==> src/rtl/ps2_pkg.sv <==
// Shared constants, word layout and frame-check helper for the PS/2 keyboard receiver.
package ps2_pkg;
  localparam int         FRAME_BITS    = 11;
  localparam logic [7:0] RELEASE_CODE  = 8'hF0;
  localparam logic [7:0] EXTENDED_CODE = 8'hE0;
  localparam int         ERR_BIT       = 10;
  localparam int         EXT_BIT       = 9;
  localparam int         REL_BIT       = 8;

  typedef struct packed {
    logic       err;
    logic       ext;
    logic       rel;
    logic [7:0] code;
  } ps2_word_t;

  // Frame layout LSB-first: [0]=start, [8:1]=data, [9]=odd parity, [10]=stop.
  function automatic logic frame_bad(input logic [FRAME_BITS-1:0] frame);
    return frame[0] | ~frame[10] | ~(^frame[9:1]);
  endfunction
endpackage

==> src/rtl/ps2_sync_fifo.sv <==
// Generic first-word-fall-through FIFO; a push into a full FIFO is accepted only with a pop.
module ps2_sync_fifo #(
  parameter int WIDTH = 11,
  parameter int DEPTH = 8
) (
  input  logic                   clk,
  input  logic                   rst,
  input  logic                   push,
  input  logic [WIDTH-1:0]       wr_data,
  input  logic                   pop,
  output logic [WIDTH-1:0]       rd_data,
  output logic                   full,
  output logic                   empty,
  output logic [$clog2(DEPTH):0] count
);
  localparam int AW = $clog2(DEPTH);

  logic [WIDTH-1:0] mem_r [DEPTH];
  logic [AW-1:0]    wr_ptr_r;
  logic [AW-1:0]    rd_ptr_r;
  logic [AW:0]      count_r;
  logic             push_ok_s;
  logic             pop_ok_s;

  assign empty     = (count_r == (AW+1)'(0));
  assign full      = (count_r == (AW+1)'(DEPTH));
  assign pop_ok_s  = pop & ~empty;
  assign push_ok_s = push & (~full | pop_ok_s);
  assign rd_data   = mem_r[rd_ptr_r];
  assign count     = count_r;

  // Storage, pointers and occupancy.
  always_ff @(posedge clk or posedge rst) begin
    if (rst) begin
      for (int i = 0; i < DEPTH; i++) mem_r[i] <= '0;
      wr_ptr_r <= '0;
      rd_ptr_r <= '0;
      count_r  <= '0;
    end else begin
      if (push_ok_s) begin
        mem_r[wr_ptr_r] <= wr_data;
        wr_ptr_r        <= wr_ptr_r + AW'(1);
      end
      if (pop_ok_s) rd_ptr_r <= rd_ptr_r + AW'(1);
      case ({push_ok_s, pop_ok_s})
        2'b10:   count_r <= count_r + (AW+1)'(1);
        2'b01:   count_r <= count_r - (AW+1)'(1);
        default: count_r <= count_r;
      endcase
    end
  end
endmodule

==> src/rtl/ps2_kbd_rx_fifo.sv <==
// PS/2 keyboard receiver: synchronises the pins, deserialises frames, folds E0/F0
// prefixes into flags and queues one tagged word per key event.
module ps2_kbd_rx_fifo #(
  parameter int CLK_HZ      = 50_000_000,
  parameter int TIMEOUT_US  = 120,
  parameter int FIFO_DEPTH  = 8,
  parameter int SYNC_STAGES = 2,
  parameter int DROP_ERR    = 1
) (
  input  logic                        clk,
  input  logic                        rst,
  input  logic                        ps2_clk,
  input  logic                        ps2_data,
  input  logic                        rd_en,
  output logic                        rd_valid,
  output logic [10:0]                 rd_data,
  output logic [$clog2(FIFO_DEPTH):0] count,
  output logic                        overflow,
  input  logic                        clr_ovf
);
  import ps2_pkg::*;

  localparam int TMAX = CLK_HZ / 1_000_000 * TIMEOUT_US;
  localparam int TW   = $clog2(TMAX + 1);

  logic [SYNC_STAGES-1:0] clk_sync_r;
  logic [SYNC_STAGES-1:0] data_sync_r;
  logic                   clk_prev_r;
  logic [TW-1:0]          timer_r;
  logic [3:0]             bit_cnt_r;
  logic [FRAME_BITS-1:0]  shift_r;
  logic                   ext_r;
  logic                   rel_r;
  logic                   overflow_r;

  logic       clk_s, fall_s, edge_s, timeout_s, frame_done_s, frm_err_s;
  logic [7:0] code_s;
  logic       push_s, pop_s, full_s, empty_s;
  ps2_word_t  word_s;

  assign clk_s        = clk_sync_r[SYNC_STAGES-1];
  assign fall_s       = clk_prev_r & ~clk_s;
  assign edge_s       = clk_prev_r ^ clk_s;
  assign timeout_s    = (timer_r == TW'(TMAX));
  assign frame_done_s = (bit_cnt_r == 4'(FRAME_BITS));
  assign frm_err_s    = frame_bad(shift_r);
  assign code_s       = shift_r[8:1];
  assign pop_s        = rd_en & ~empty_s;

  // Word to queue and whether this finished frame produces one.
  always_comb begin
    push_s = 1'b0;
    word_s = '{err: frm_err_s, ext: ext_r, rel: rel_r, code: code_s};
    if (frame_done_s) begin
      if (frm_err_s) push_s = (DROP_ERR == 0);
      else           push_s = (code_s != EXTENDED_CODE) && (code_s != RELEASE_CODE);
    end else begin
      push_s = 1'b0;
    end
  end

  // Pin synchronisers, inactivity timer, frame shifter and prefix flags.
  always_ff @(posedge clk or posedge rst) begin
    if (rst) begin
      clk_sync_r  <= '1;
      data_sync_r <= '1;
      clk_prev_r  <= 1'b1;
      timer_r     <= '0;
      bit_cnt_r   <= 4'd0;
      shift_r     <= '0;
      ext_r       <= 1'b0;
      rel_r       <= 1'b0;
    end else begin
      clk_sync_r  <= {clk_sync_r[SYNC_STAGES-2:0], ps2_clk};
      data_sync_r <= {data_sync_r[SYNC_STAGES-2:0], ps2_data};
      clk_prev_r  <= clk_s;

      if (edge_s)          timer_r <= '0;
      else if (!timeout_s) timer_r <= timer_r + TW'(1);
      else                 timer_r <= timer_r;

      // A stale partial frame or a just-checked frame restarts the count from this bit.
      if (fall_s) begin
        shift_r   <= {data_sync_r[SYNC_STAGES-1], shift_r[FRAME_BITS-1:1]};
        bit_cnt_r <= (frame_done_s || timeout_s) ? 4'd1 : bit_cnt_r + 4'd1;
      end else if (frame_done_s || timeout_s) begin
        bit_cnt_r <= 4'd0;
      end else begin
        bit_cnt_r <= bit_cnt_r;
      end

      if (frame_done_s) begin
        if (frm_err_s) begin
          ext_r <= 1'b0;
          rel_r <= 1'b0;
        end else if (code_s == EXTENDED_CODE) begin
          ext_r <= 1'b1;
        end else if (code_s == RELEASE_CODE) begin
          rel_r <= 1'b1;
        end else begin
          ext_r <= 1'b0;
          rel_r <= 1'b0;
        end
      end
    end
  end

  // Sticky overflow; a new drop wins over a simultaneous clear.
  always_ff @(posedge clk or posedge rst) begin
    if (rst)                           overflow_r <= 1'b0;
    else if (push_s && full_s && !pop_s) overflow_r <= 1'b1;
    else if (clr_ovf)                  overflow_r <= 1'b0;
    else                               overflow_r <= overflow_r;
  end

  ps2_sync_fifo #(.WIDTH(FRAME_BITS), .DEPTH(FIFO_DEPTH)) u_fifo (
    .clk     (clk),
    .rst     (rst),
    .push    (push_s),
    .wr_data (word_s),
    .pop     (pop_s),
    .rd_data (rd_data),
    .full    (full_s),
    .empty   (empty_s),
    .count   (count)
  );

  assign rd_valid = ~empty_s;
  assign overflow = overflow_r;
endmodule

==> config.mk <==
export PLATFORM = asap7
export DESIGN_NAME = ps2_kbd_rx_fifo
export DESIGN_NICKNAME = d
export VERILOG_FILES = /design/src/rtl/ps2_pkg.sv /design/src/rtl/ps2_sync_fifo.sv /design/src/rtl/ps2_kbd_rx_fifo.sv
export SDC_FILE = /design/constraint.sdc
export NUM_CORES = 1
export LEC_CHECK = 0
export BUFFER_PORTS_ARGS = -buffer_cell BUFx2_ASAP7_75t_R
export CORE_AREA = 1 1 13.8 16.5
export CORNER = TC
export DETAILED_ROUTE_END_ITERATION = 8
export DIE_AREA = 0 0 14.8 17.5
export PLACE_DENSITY = 0.76
export SETUP_SLACK_MARGIN = 5.0
export SLEW_MARGIN = 20
export SYNTH_ARGS = -nofsm -noshare
export SYNTH_HDL_FRONTEND = slang
export SYNTH_SLANG_ARGS = --single-unit
==> constraint.sdc <==
# times in ps, capacitances in fF
create_clock -name clk -period 710 [get_ports clk]
set_clock_uncertainty 10 [all_clocks]
set_input_delay 142 -clock clk [delete_from_list [all_inputs] [get_ports clk]]
set_output_delay 142 -clock clk [all_outputs]
set_load 1 [all_outputs]
==> results of run 1 <==
[logic make-up (layout without fill, tap and decap cells)]
family	Yosys count	count (layout)	share of synthesized area, %
AND/OR/NAND/NOR	245	245	21.74
flip-flops	134	134	48.28
other	1	134	0.04157
XOR/XNOR	21	21	3.271
AO/OA/AOI/OAI	188	188	20.07
adder cells (fa/ha/maj)	1	1	0.1940
buffers and inverters	107	117	6.402
[critical path, stage by stage, from the launching register on]
cell and delay, ps:
DFFASRHQNx1 55, BUFx3 74, INVx1 74, OA211x2 66
AO21x1 24, OA21x2 24, BUFx2 20
[layout make-up]
type | instances | share of cell area [%]
clock buffer | 22 | 3.685
clock inverter | 9 | 0.8314
inverter | 61 | 2.308
multi-input combinational | 455 | 40.54
sequential | 134 | 43.23
tap | 114 | 2.829
tie | 134 | 4.988
timing repair buffer | 25 | 1.588
[state kept, by name, indices dropped and copies added (netlist names), 2 cells and up]
| name | flops |
|---|---|
| u_fifo.mem_r | 88 |
| u_fifo.rd_ptr_r | 3 |
| bit_cnt_r | 4 |
| u_fifo.wr_ptr_r | 3 |
| data_sync_r | 2 |
| timer_r | 13 |
| clk_sync_r | 2 |
| shift_r | 11 |
| u_fifo.count | 4 |
[final timing paths]
check / from / to / slack (ps) / cells after the start
setup / recovery: u_fifo.rd_ptr_r[0] / rd_data[9] / 128 / 6
hold / removal: clk_sync_r[0] / clk_sync_r[1] / 35 / 1
setup reg to reg: shift_r[6] / u_fifo.mem_r[20] / 226 / 7
hold reg to reg: clk_sync_r[0] / clk_sync_r[1] / 35 / 1
max in group asynchronous: rst / u_fifo.mem_r[52] / 450 / 3
min in group asynchronous: rst / timer_r[12] / 79 / 2
[metal layers]
| metal | global-route usage, % | part of all wire, % |
|---|---|---|
| M7 | 0 | 0 |
| M6 | 0 | 0 |
| M5 | 2.626 | 2.8 |
| M4 | 2.380 | 8.1 |
| M3 | 23.92 | 57 |
| M2 | 22.12 | 32 |
[cell usage after synthesis, drive strengths merged]
master	instances
AO32	1
XNOR2	15
OR3	23
AND4	5
OA21	36
AOI21	74
AO22	1
AO21	21
BUF	46
OR2	15
NOR2	12
OR4	7
AND2	68
OAI21	13
OR5	3
INV	61
AOI211	1
DFFASRHQN	134
XOR2	6
AO221	6
NAND2	70
TIEHI	1
OA211	35
FA	1
AND3	42
[through the flow]
| step | hold slack [ps] | cell area [um^2] | utilization (%) |
|---|---|---|---|
| after detailed placement | 37.54 | 112.2 | 57.20 |
| after floorplan | 36.63 | 111.0 | - |
| after global placement | 36.83 | 112.2 | 57.20 |
| after global routing | 37.25 | 117.5 | 59.91 |
| final | 34.74 | 117.5 | 59.91 |
| after CTS | 34.67 | 117.5 | 59.91 |
[power breakdown]
group          switching (W)  internal (W)  leakage (nW)
sequential         0.0000394      0.000210          25.0
clock              0.0000930      0.000131          7.31
combinational       0.000137      0.000138          57.1
==> flow_summary.ini, run 1 <==
[placement]
place.gp.congestion = 0.6400
place_ws_ps = 220.1
dp.cells = 923
port_buffers = 22
place.detailed.hpwl_um = 1496

[setup_path]
cp.required_ps = 558
crit_type = flop to primary output
worstPathMaxFanout = 57
cp.arrival_ps = 430
start_kind = flop
cp-end-kind = primary output

[sta]
worst_pin_slew_ps = 213.7
setup_viol = 0
rsz0062_at_grt = false
min_period_over_period_pct = 81.98
setup_ws_ps = 127.9
finalCriticalPeriod_ps = 582.1
slew_headroom_pct = 33.22
fmax_ghz = 1.718
maxSlewViolCount = 0
setup_tns_ps = 0
hold_viol = 0

[clock_network]
cts_resized = 0
clock_path_buffers = 2
postCtsSetupRepairBufs = 0
cts_sinks = 134
cts_tree = built
numCtsBuffers = 17
root_buffer = BUFx4
ctsHoldBuffers = 0
cts.clk_slew.worst_paths_ps = 15
clk_latency_ps = 84
htreeDepth = 4

[global_routing]
grtUsageTotal_pct = 10.52
grt_pass1_vias = 6299
grt_pass1_wl_um = 3365
gr-total-overflow = 0
grt_max_degree = 79

[floorplanning]
ios = 23
start_util_pct = 53.64
dieArea_um2 = 259.0
die_h_um = 17.50
rows = 57
die_w_um = 14.80
core_region_area_um2 = 196.1

[drt]
ant_nets = 0
wl_per_cell_um = 2.244
route.detailed.drc = 0
avgViaCountPerCell = 7.082
drt-total-wl_um = 2141
wl_m3_um = 1224
drt-pass1-iter-count = 4
wl_m4_um = 173
drt-initial-drc-count = 227
wl_m2_um = 682
vias = 6756

[power_and_ir_drop]
power_w = 0.0007493
power.density_mw_per_mm2 = 6377
p_leak_nw = 89.40
ir_drop_mv = 2.758

[yosys]
netlist_area_um2 = 105.2
synth_top_area_share_pct = 48.28
yosysSeqAreaShare_pct = 48.28
synth_top_area_cell = DFFASRHQNx1
synth.distinct_cells = 33
synth_area_leaders = DFFASRHQNx1 (48%), AOI21x1 (8.2%), NAND2x1 (5.7%)
syn_inst = 697
syn_area_per_cell_um2 = 0.1509
yosys_warnings = 1
synth-seq-cells = 134

[finish]
final_cells = 954
num_antenna_cells = 0
final_nets = 835
seq_area_um2 = 50.80
drive_above_1_share_pct = 27.86
syn_to_final_growth_pct = 11.68
multi_input_area_um2 = 47.63
final_cell_mix = DFFASRHQNx1 (134), TIEHIx1 (134), AOI21x1 (74)
fillers = 1012

[run]
maxCapViolCount = 0

[min_path]
holdCritPathClass = flop to flop

[run_status]
status = finished, final reports clean
(Power assumes the default switching activity.)
==> inputs of run 2 (changes only) <==
ABC_AREA = 1   (was not set)
clock period = 570 ps   (was 710 ps; I/O delays follow)
==> flow_summary.ini, run 2 <==
[run_status]
status = finished, final reports clean

[clock_network]
root_buffer = BUFx4
cts_resized = 0
ctsHoldBuffers = 0
cts.clk_slew.worst_paths_ps = 15
postCtsSetupRepairBufs = 0
clk_latency_ps = 85
clock_path_buffers = 2
numCtsBuffers = 17
cts_tree = built
cts_sinks = 134
htreeDepth = 4

[drt]
drt-initial-drc-count = 168
ant_nets = 0
avgViaCountPerCell = 6.914
vias = 6928
drt-total-wl_um = 2010
route.detailed.drc = 0
wl_per_cell_um = 2.006
drt-pass1-iter-count = 3

[sta]
rsz0062_at_grt = false
finalCriticalPeriod_ps = 482.5
slew_headroom_pct = 33.98
fmax_ghz = 2.072
setup_viol = 0
min_period_over_period_pct = 84.65
hold_viol = 0
worst_pin_slew_ps = 211.3
maxSlewViolCount = 0
setup_tns_ps = 0

[run]
maxCapViolCount = 0

[floorplanning]
rows = 57
die_h_um = 17.50
dieArea_um2 = 259.0
ios = 23
core_region_area_um2 = 196.1
die_w_um = 14.80
start_util_pct = 53.62

[finish]
fillers = 1047
final_cells = 1002
drive_above_1_share_pct = 13.40
final_cell_mix = AO21x1 (153), DFFASRHQNx1 (134), TIEHIx1 (134)
multi_input_area_um2 = 46.03
final_common_cell = AO21x1
regMostFlops = u_fifo.mem_r
syn_to_final_growth_pct = 12.77
final_nets = 883
largest_reg_flops = 88
seq_area_um2 = 50.80
reg_top3 = u_fifo.mem_r (88), timer_r (13), shift_r (11)
num_antenna_cells = 0

[yosys]
netlist_area_um2 = 105.2
async_flop_share_pct = 100.0
synthFlopType = DFFASRHQNx1
synthTopCellsByCount = AO21x1 (153), DFFASRHQNx1 (134), OAI21x1 (119)
synth_area_leaders = DFFASRHQNx1 (48%), OAI21x1 (13%), AO21x1 (13%)
syn_inst = 731
syn_area_per_cell_um2 = 0.1439
synth_top_area_share_pct = 48.30
yosys_warnings = 1
synth.distinct_cells = 33
yosysSeqAreaShare_pct = 48.30
synth_top_area_cell = DFFASRHQNx1
yosysMostFrequentCell = AO21x1
synth-seq-cells = 134

[placement]
place.gp.congestion = 0.5482
place.detailed.hpwl_um = 1340
port_buffers = 22
dp.cells = 971

[global_routing]
grtUsageTotal_pct = 10.08
grt_max_degree = 84
gr-total-overflow = 0
grt_pass1_vias = 6446
grt_pass1_wl_um = 3260

[setup_path]
crit_chain = INVx1 > BUFx3 > AO21x1 > AO21x1 > AO21x1 > NAND2x1 > BUFx2
crit_top_cell = AO21x1
start_kind = flop
worstPathMaxFanout = 13
cp.arrival_ps = 359
cp.required_ps = 446
crit_type = flop to primary output
cp-end-kind = primary output
slowest_delay_ps = 59
cpMaxStageDelayCell = DFFASRHQNx1

[power_and_ir_drop]
ir_drop_mv = 2.598
p_leak_nw = 83.45
power.density_mw_per_mm2 = 8161

[min_path]
holdCritPathClass = primary input to flop
[run 2: cell count changes in the layout (fill, tap and decap cells not counted), moves of 9 or more]
cell / delta
OA21x2: -26
INVx1: +34
OA211x2: -35
BUFx3: +9
AND2x4: -18
AND2x2: -37
NOR2x1: +15
AO21x1: +132
OR2x2: -15
AOI21x1: -67
AND3x1: -18
OAI21x1: +106
NAND2x1: -25
[run 2: worst paths after layout]
check / startpoint / slack, ps / end / depth (start not counted)
max: u_fifo.rd_ptr_r[1] / 87 / rd_data[10] / 7
min: ps2_clk / 20 / clk_sync_r[0] / 1
max reg2reg: shift_r[6] / 98 / u_fifo.mem_r[54] / 11
min reg2reg: data_sync_r[0] / 37 / data_sync_r[1] / 1
max in group asynchronous: rst / 347 / u_fifo.mem_r[10] / 3
min in group asynchronous: rst / 58 / timer_r[8] / 2
[run 2: cells by family after synthesis]
group	Yosys count	synth area share [%]
buffers and inverters	141	7.889
adders and majority gates	1	0.1941
AOI/OAI and AO/OA	290	27.80
DFF	134	48.30
xor gates and xnor gates	17	2.620
other	1	0.04159
and+or+nand+nor	147	13.16
[run 2: layout make-up]
cell class                 instances  area share, %
sequential                       134          42.83
tap                              114          2.803
clock buffer                      22          3.676
timing repair buffer              37          2.606
multi-input combinational        455          38.81
tie                              134          4.942
clock inverter                     9         0.6516
inverter                          97          3.676
[run 2: per-stage QoR]
stage	cell area (um^2)	hold WS, ps	setup WS, ps	util, %	power [W]
2_1_floorplan	111.0	36.63	186.6	-	0.0006225
3_3_place_gp	113.5	37.08	108.5	57.85	0.0006905
3_5_place_dp	113.5	37.29	106.4	57.85	0.0006937
4_1_cts	118.6	19.30	88.36	60.47	0.0009712
5_1_grt	118.6	14.87	75.30	60.47	0.001001
6_report	118.6	20.27	87.47	60.47	0.0009678
[run 2: critical path: cells and delay by family (launching register included)]
kind,cells,cell delay (ps)
buf+inv,3,114
compound gates,3,76
flops,1,59
simple gates,1,15
[run 2: routing by layer]
layer / global-route usage [%] / vias to the layer above / wire length (um) / share of wire [%]
M5: 1.989 / 0 / 27 / 1.3
M4: 2.598 / 29 / 155 / 7.7
M7: 0 / - / 0 / 0
M6: 0 / 0 / 0 / 0
M1: - / 2564 / - / -
M2: 21.15 / 4013 / 662 / 33
M3: 23.11 / 322 / 1164 / 58
[run 2: where the power goes]
group	switching, W	internal (W)
clock	0.000116	0.000165
combinational	0.000228	0.000177
sequential	0.0000334	0.000249
==> inputs of run 3 (changes only) <==
clock period = 487 ps   (was 570 ps; I/O delays follow)
==> flow_summary.ini, run 3 (synthesized netlist as in run 2, its figures left out) <==
[clock_network]
postCtsSetupRepairBufs = 0
numCtsBuffers = 17
cts_resized = 0
root_buffer = BUFx4
clock_path_buffers = 2
htreeDepth = 4
cts_sinks = 134
clk_latency_ps = 85
cts_tree = built
cts.clk_slew.worst_paths_ps = 15
ctsHoldBuffers = 0

[floorplanning]
dieArea_um2 = 259.0
die_w_um = 14.80
ios = 23
die_h_um = 17.50
start_util_pct = 53.62
rows = 57
core_region_area_um2 = 196.1

[setup_path]
crit_type = flop to primary output
reg2reg_slack_ps = 58
worstPathMaxFanout = 19
cp.arrival_ps = 340
cp-end-kind = primary output
start_kind = flop
cp.required_ps = 380

[finish]
final_nets = 890
final_common_cell = AO21x1
largest_reg_flops = 88
num_antenna_cells = 0
fillers = 1071
syn_to_final_growth_pct = 13.00
final_cell_mix = AO21x1 (153), DFFASRHQNx1 (134), TIEHIx1 (134)
drive_above_1_share_pct = 14.08
reg_top3 = u_fifo.mem_r (88), timer_r (13), shift_r (11)
regMostFlops = u_fifo.mem_r
final_area_um2 = 118.8

[sta]
maxSlewViolCount = 0
slew_headroom_pct = 33.58
fmax_ghz = 2.237
min_period_over_period_pct = 91.80
worst_pin_slew_ps = 212.6
finalCriticalPeriod_ps = 447.0
setup_tns_ps = 0
hold_viol = 0
setup_viol = 0
rsz0062_at_grt = false

[drt]
drt-total-wl_um = 2035
vias = 6991
ant_nets = 0
drt-initial-drc-count = 154
avgViaCountPerCell = 6.929
route.detailed.drc = 0
drt-pass1-iter-count = 3
wl_per_cell_um = 2.017

[run]
maxCapViolCount = 0

[placement]
place.detailed.hpwl_um = 1325
place.gp.congestion = 0.5590
place_area_um2 = 113.8
port_buffers = 22

[power_and_ir_drop]
power.density_mw_per_mm2 = 9427
ir_drop_mv = 2.971
p_leak_nw = 83.55

[global_routing]
grt_pass1_wl_um = 3207
grt_max_degree = 82
grtUsageTotal_pct = 9.978
gr-total-overflow = 0
grt_pass1_vias = 6242

[min_path]
holdCritPathClass = primary input to flop

[run_status]
status = finished, final reports clean
==> run 3: cell types whose count changed in the layout (fill, tap and decap cells not counted), sizes merged <==
cell | before | now
BUF | 59 | 68
INV | 106 | 104
==> run 3: critical path: stages (launching register included) <==
cell and delay (ps):
DFFASRHQNx1 59, INVx1 29, BUFx3 47, AO21x1 30, AO21x1 23, AO21x1 28
NAND2x1 16, BUFx2 20
==> run 3: stage by stage <==
step           hold slack [ps]  util [%]  power [W]  setup slack (ps)  instances
5_1_grt                  14.94     60.59   0.001157             27.05       1009
2_1_floorplan            36.63         -  0.0007286             112.5        864
3_5_place_dp             36.92     58.04  0.0008136             68.92        976
4_1_cts                  2.843     60.52   0.001122             39.73       1007
6_report                 21.73     60.59   0.001120             39.95       1009
3_3_place_gp             37.10     58.04  0.0008112             74.27        976
==> run 3: cell type report <==
| type | instances | area (um^2) | area share [%] |
|---|---|---|---|
| clock buffer | 24 | 4.316 | 3.631 |
| clock inverter | 7 | 0.5395 | 0.4539 |
| inverter | 97 | 4.359 | 3.668 |
| multi-input combinational | 455 | 46.03 | 38.73 |
| sequential | 134 | 50.80 | 42.74 |
| tap | 114 | 3.324 | 2.797 |
| tie | 134 | 5.861 | 4.932 |
| timing repair buffer | 44 | 3.616 | 3.043 |
==> run 3: power breakdown <==
group	switching, W	leakage (nW)	internal [W]	total, W
logic	0.000277	53.9	0.000210	0.000487
clock network	0.000128	6.85	0.000184	0.000312
registers	0.0000299	22.8	0.000291	0.000321
==> run 3: path summary, 6_finish.rpt <==
check	from	endpoint	cells after the start
worst max-delay path	u_fifo.rd_ptr_r[1]	rd_data[6]	7
worst min-delay path	ps2_data	data_sync_r[0]	2
worst max register to register	shift_r[5]	u_fifo.mem_r[64]	11
worst min register to register	clk_sync_r[0]	clk_sync_r[1]	1
max in group asynchronous	rst	u_fifo.mem_r[42]	3
min in group asynchronous	rst	timer_r[9]	2
==> run 3: per-layer routing <==
layer / track usage, % / share of wire [%] / wire length [um] / vias up
M5: 1.878 / 1.3 / 27 / 0
M6: 0 / 0 / 0 / 0
M2: 21.99 / 33 / 667 / 3962
M4: 2.395 / 9.6 / 196 / 36
M1: - / - / - / 2577
M7: 0 / 0 / 0 / -
M3: 22.25 / 56 / 1144 / 416
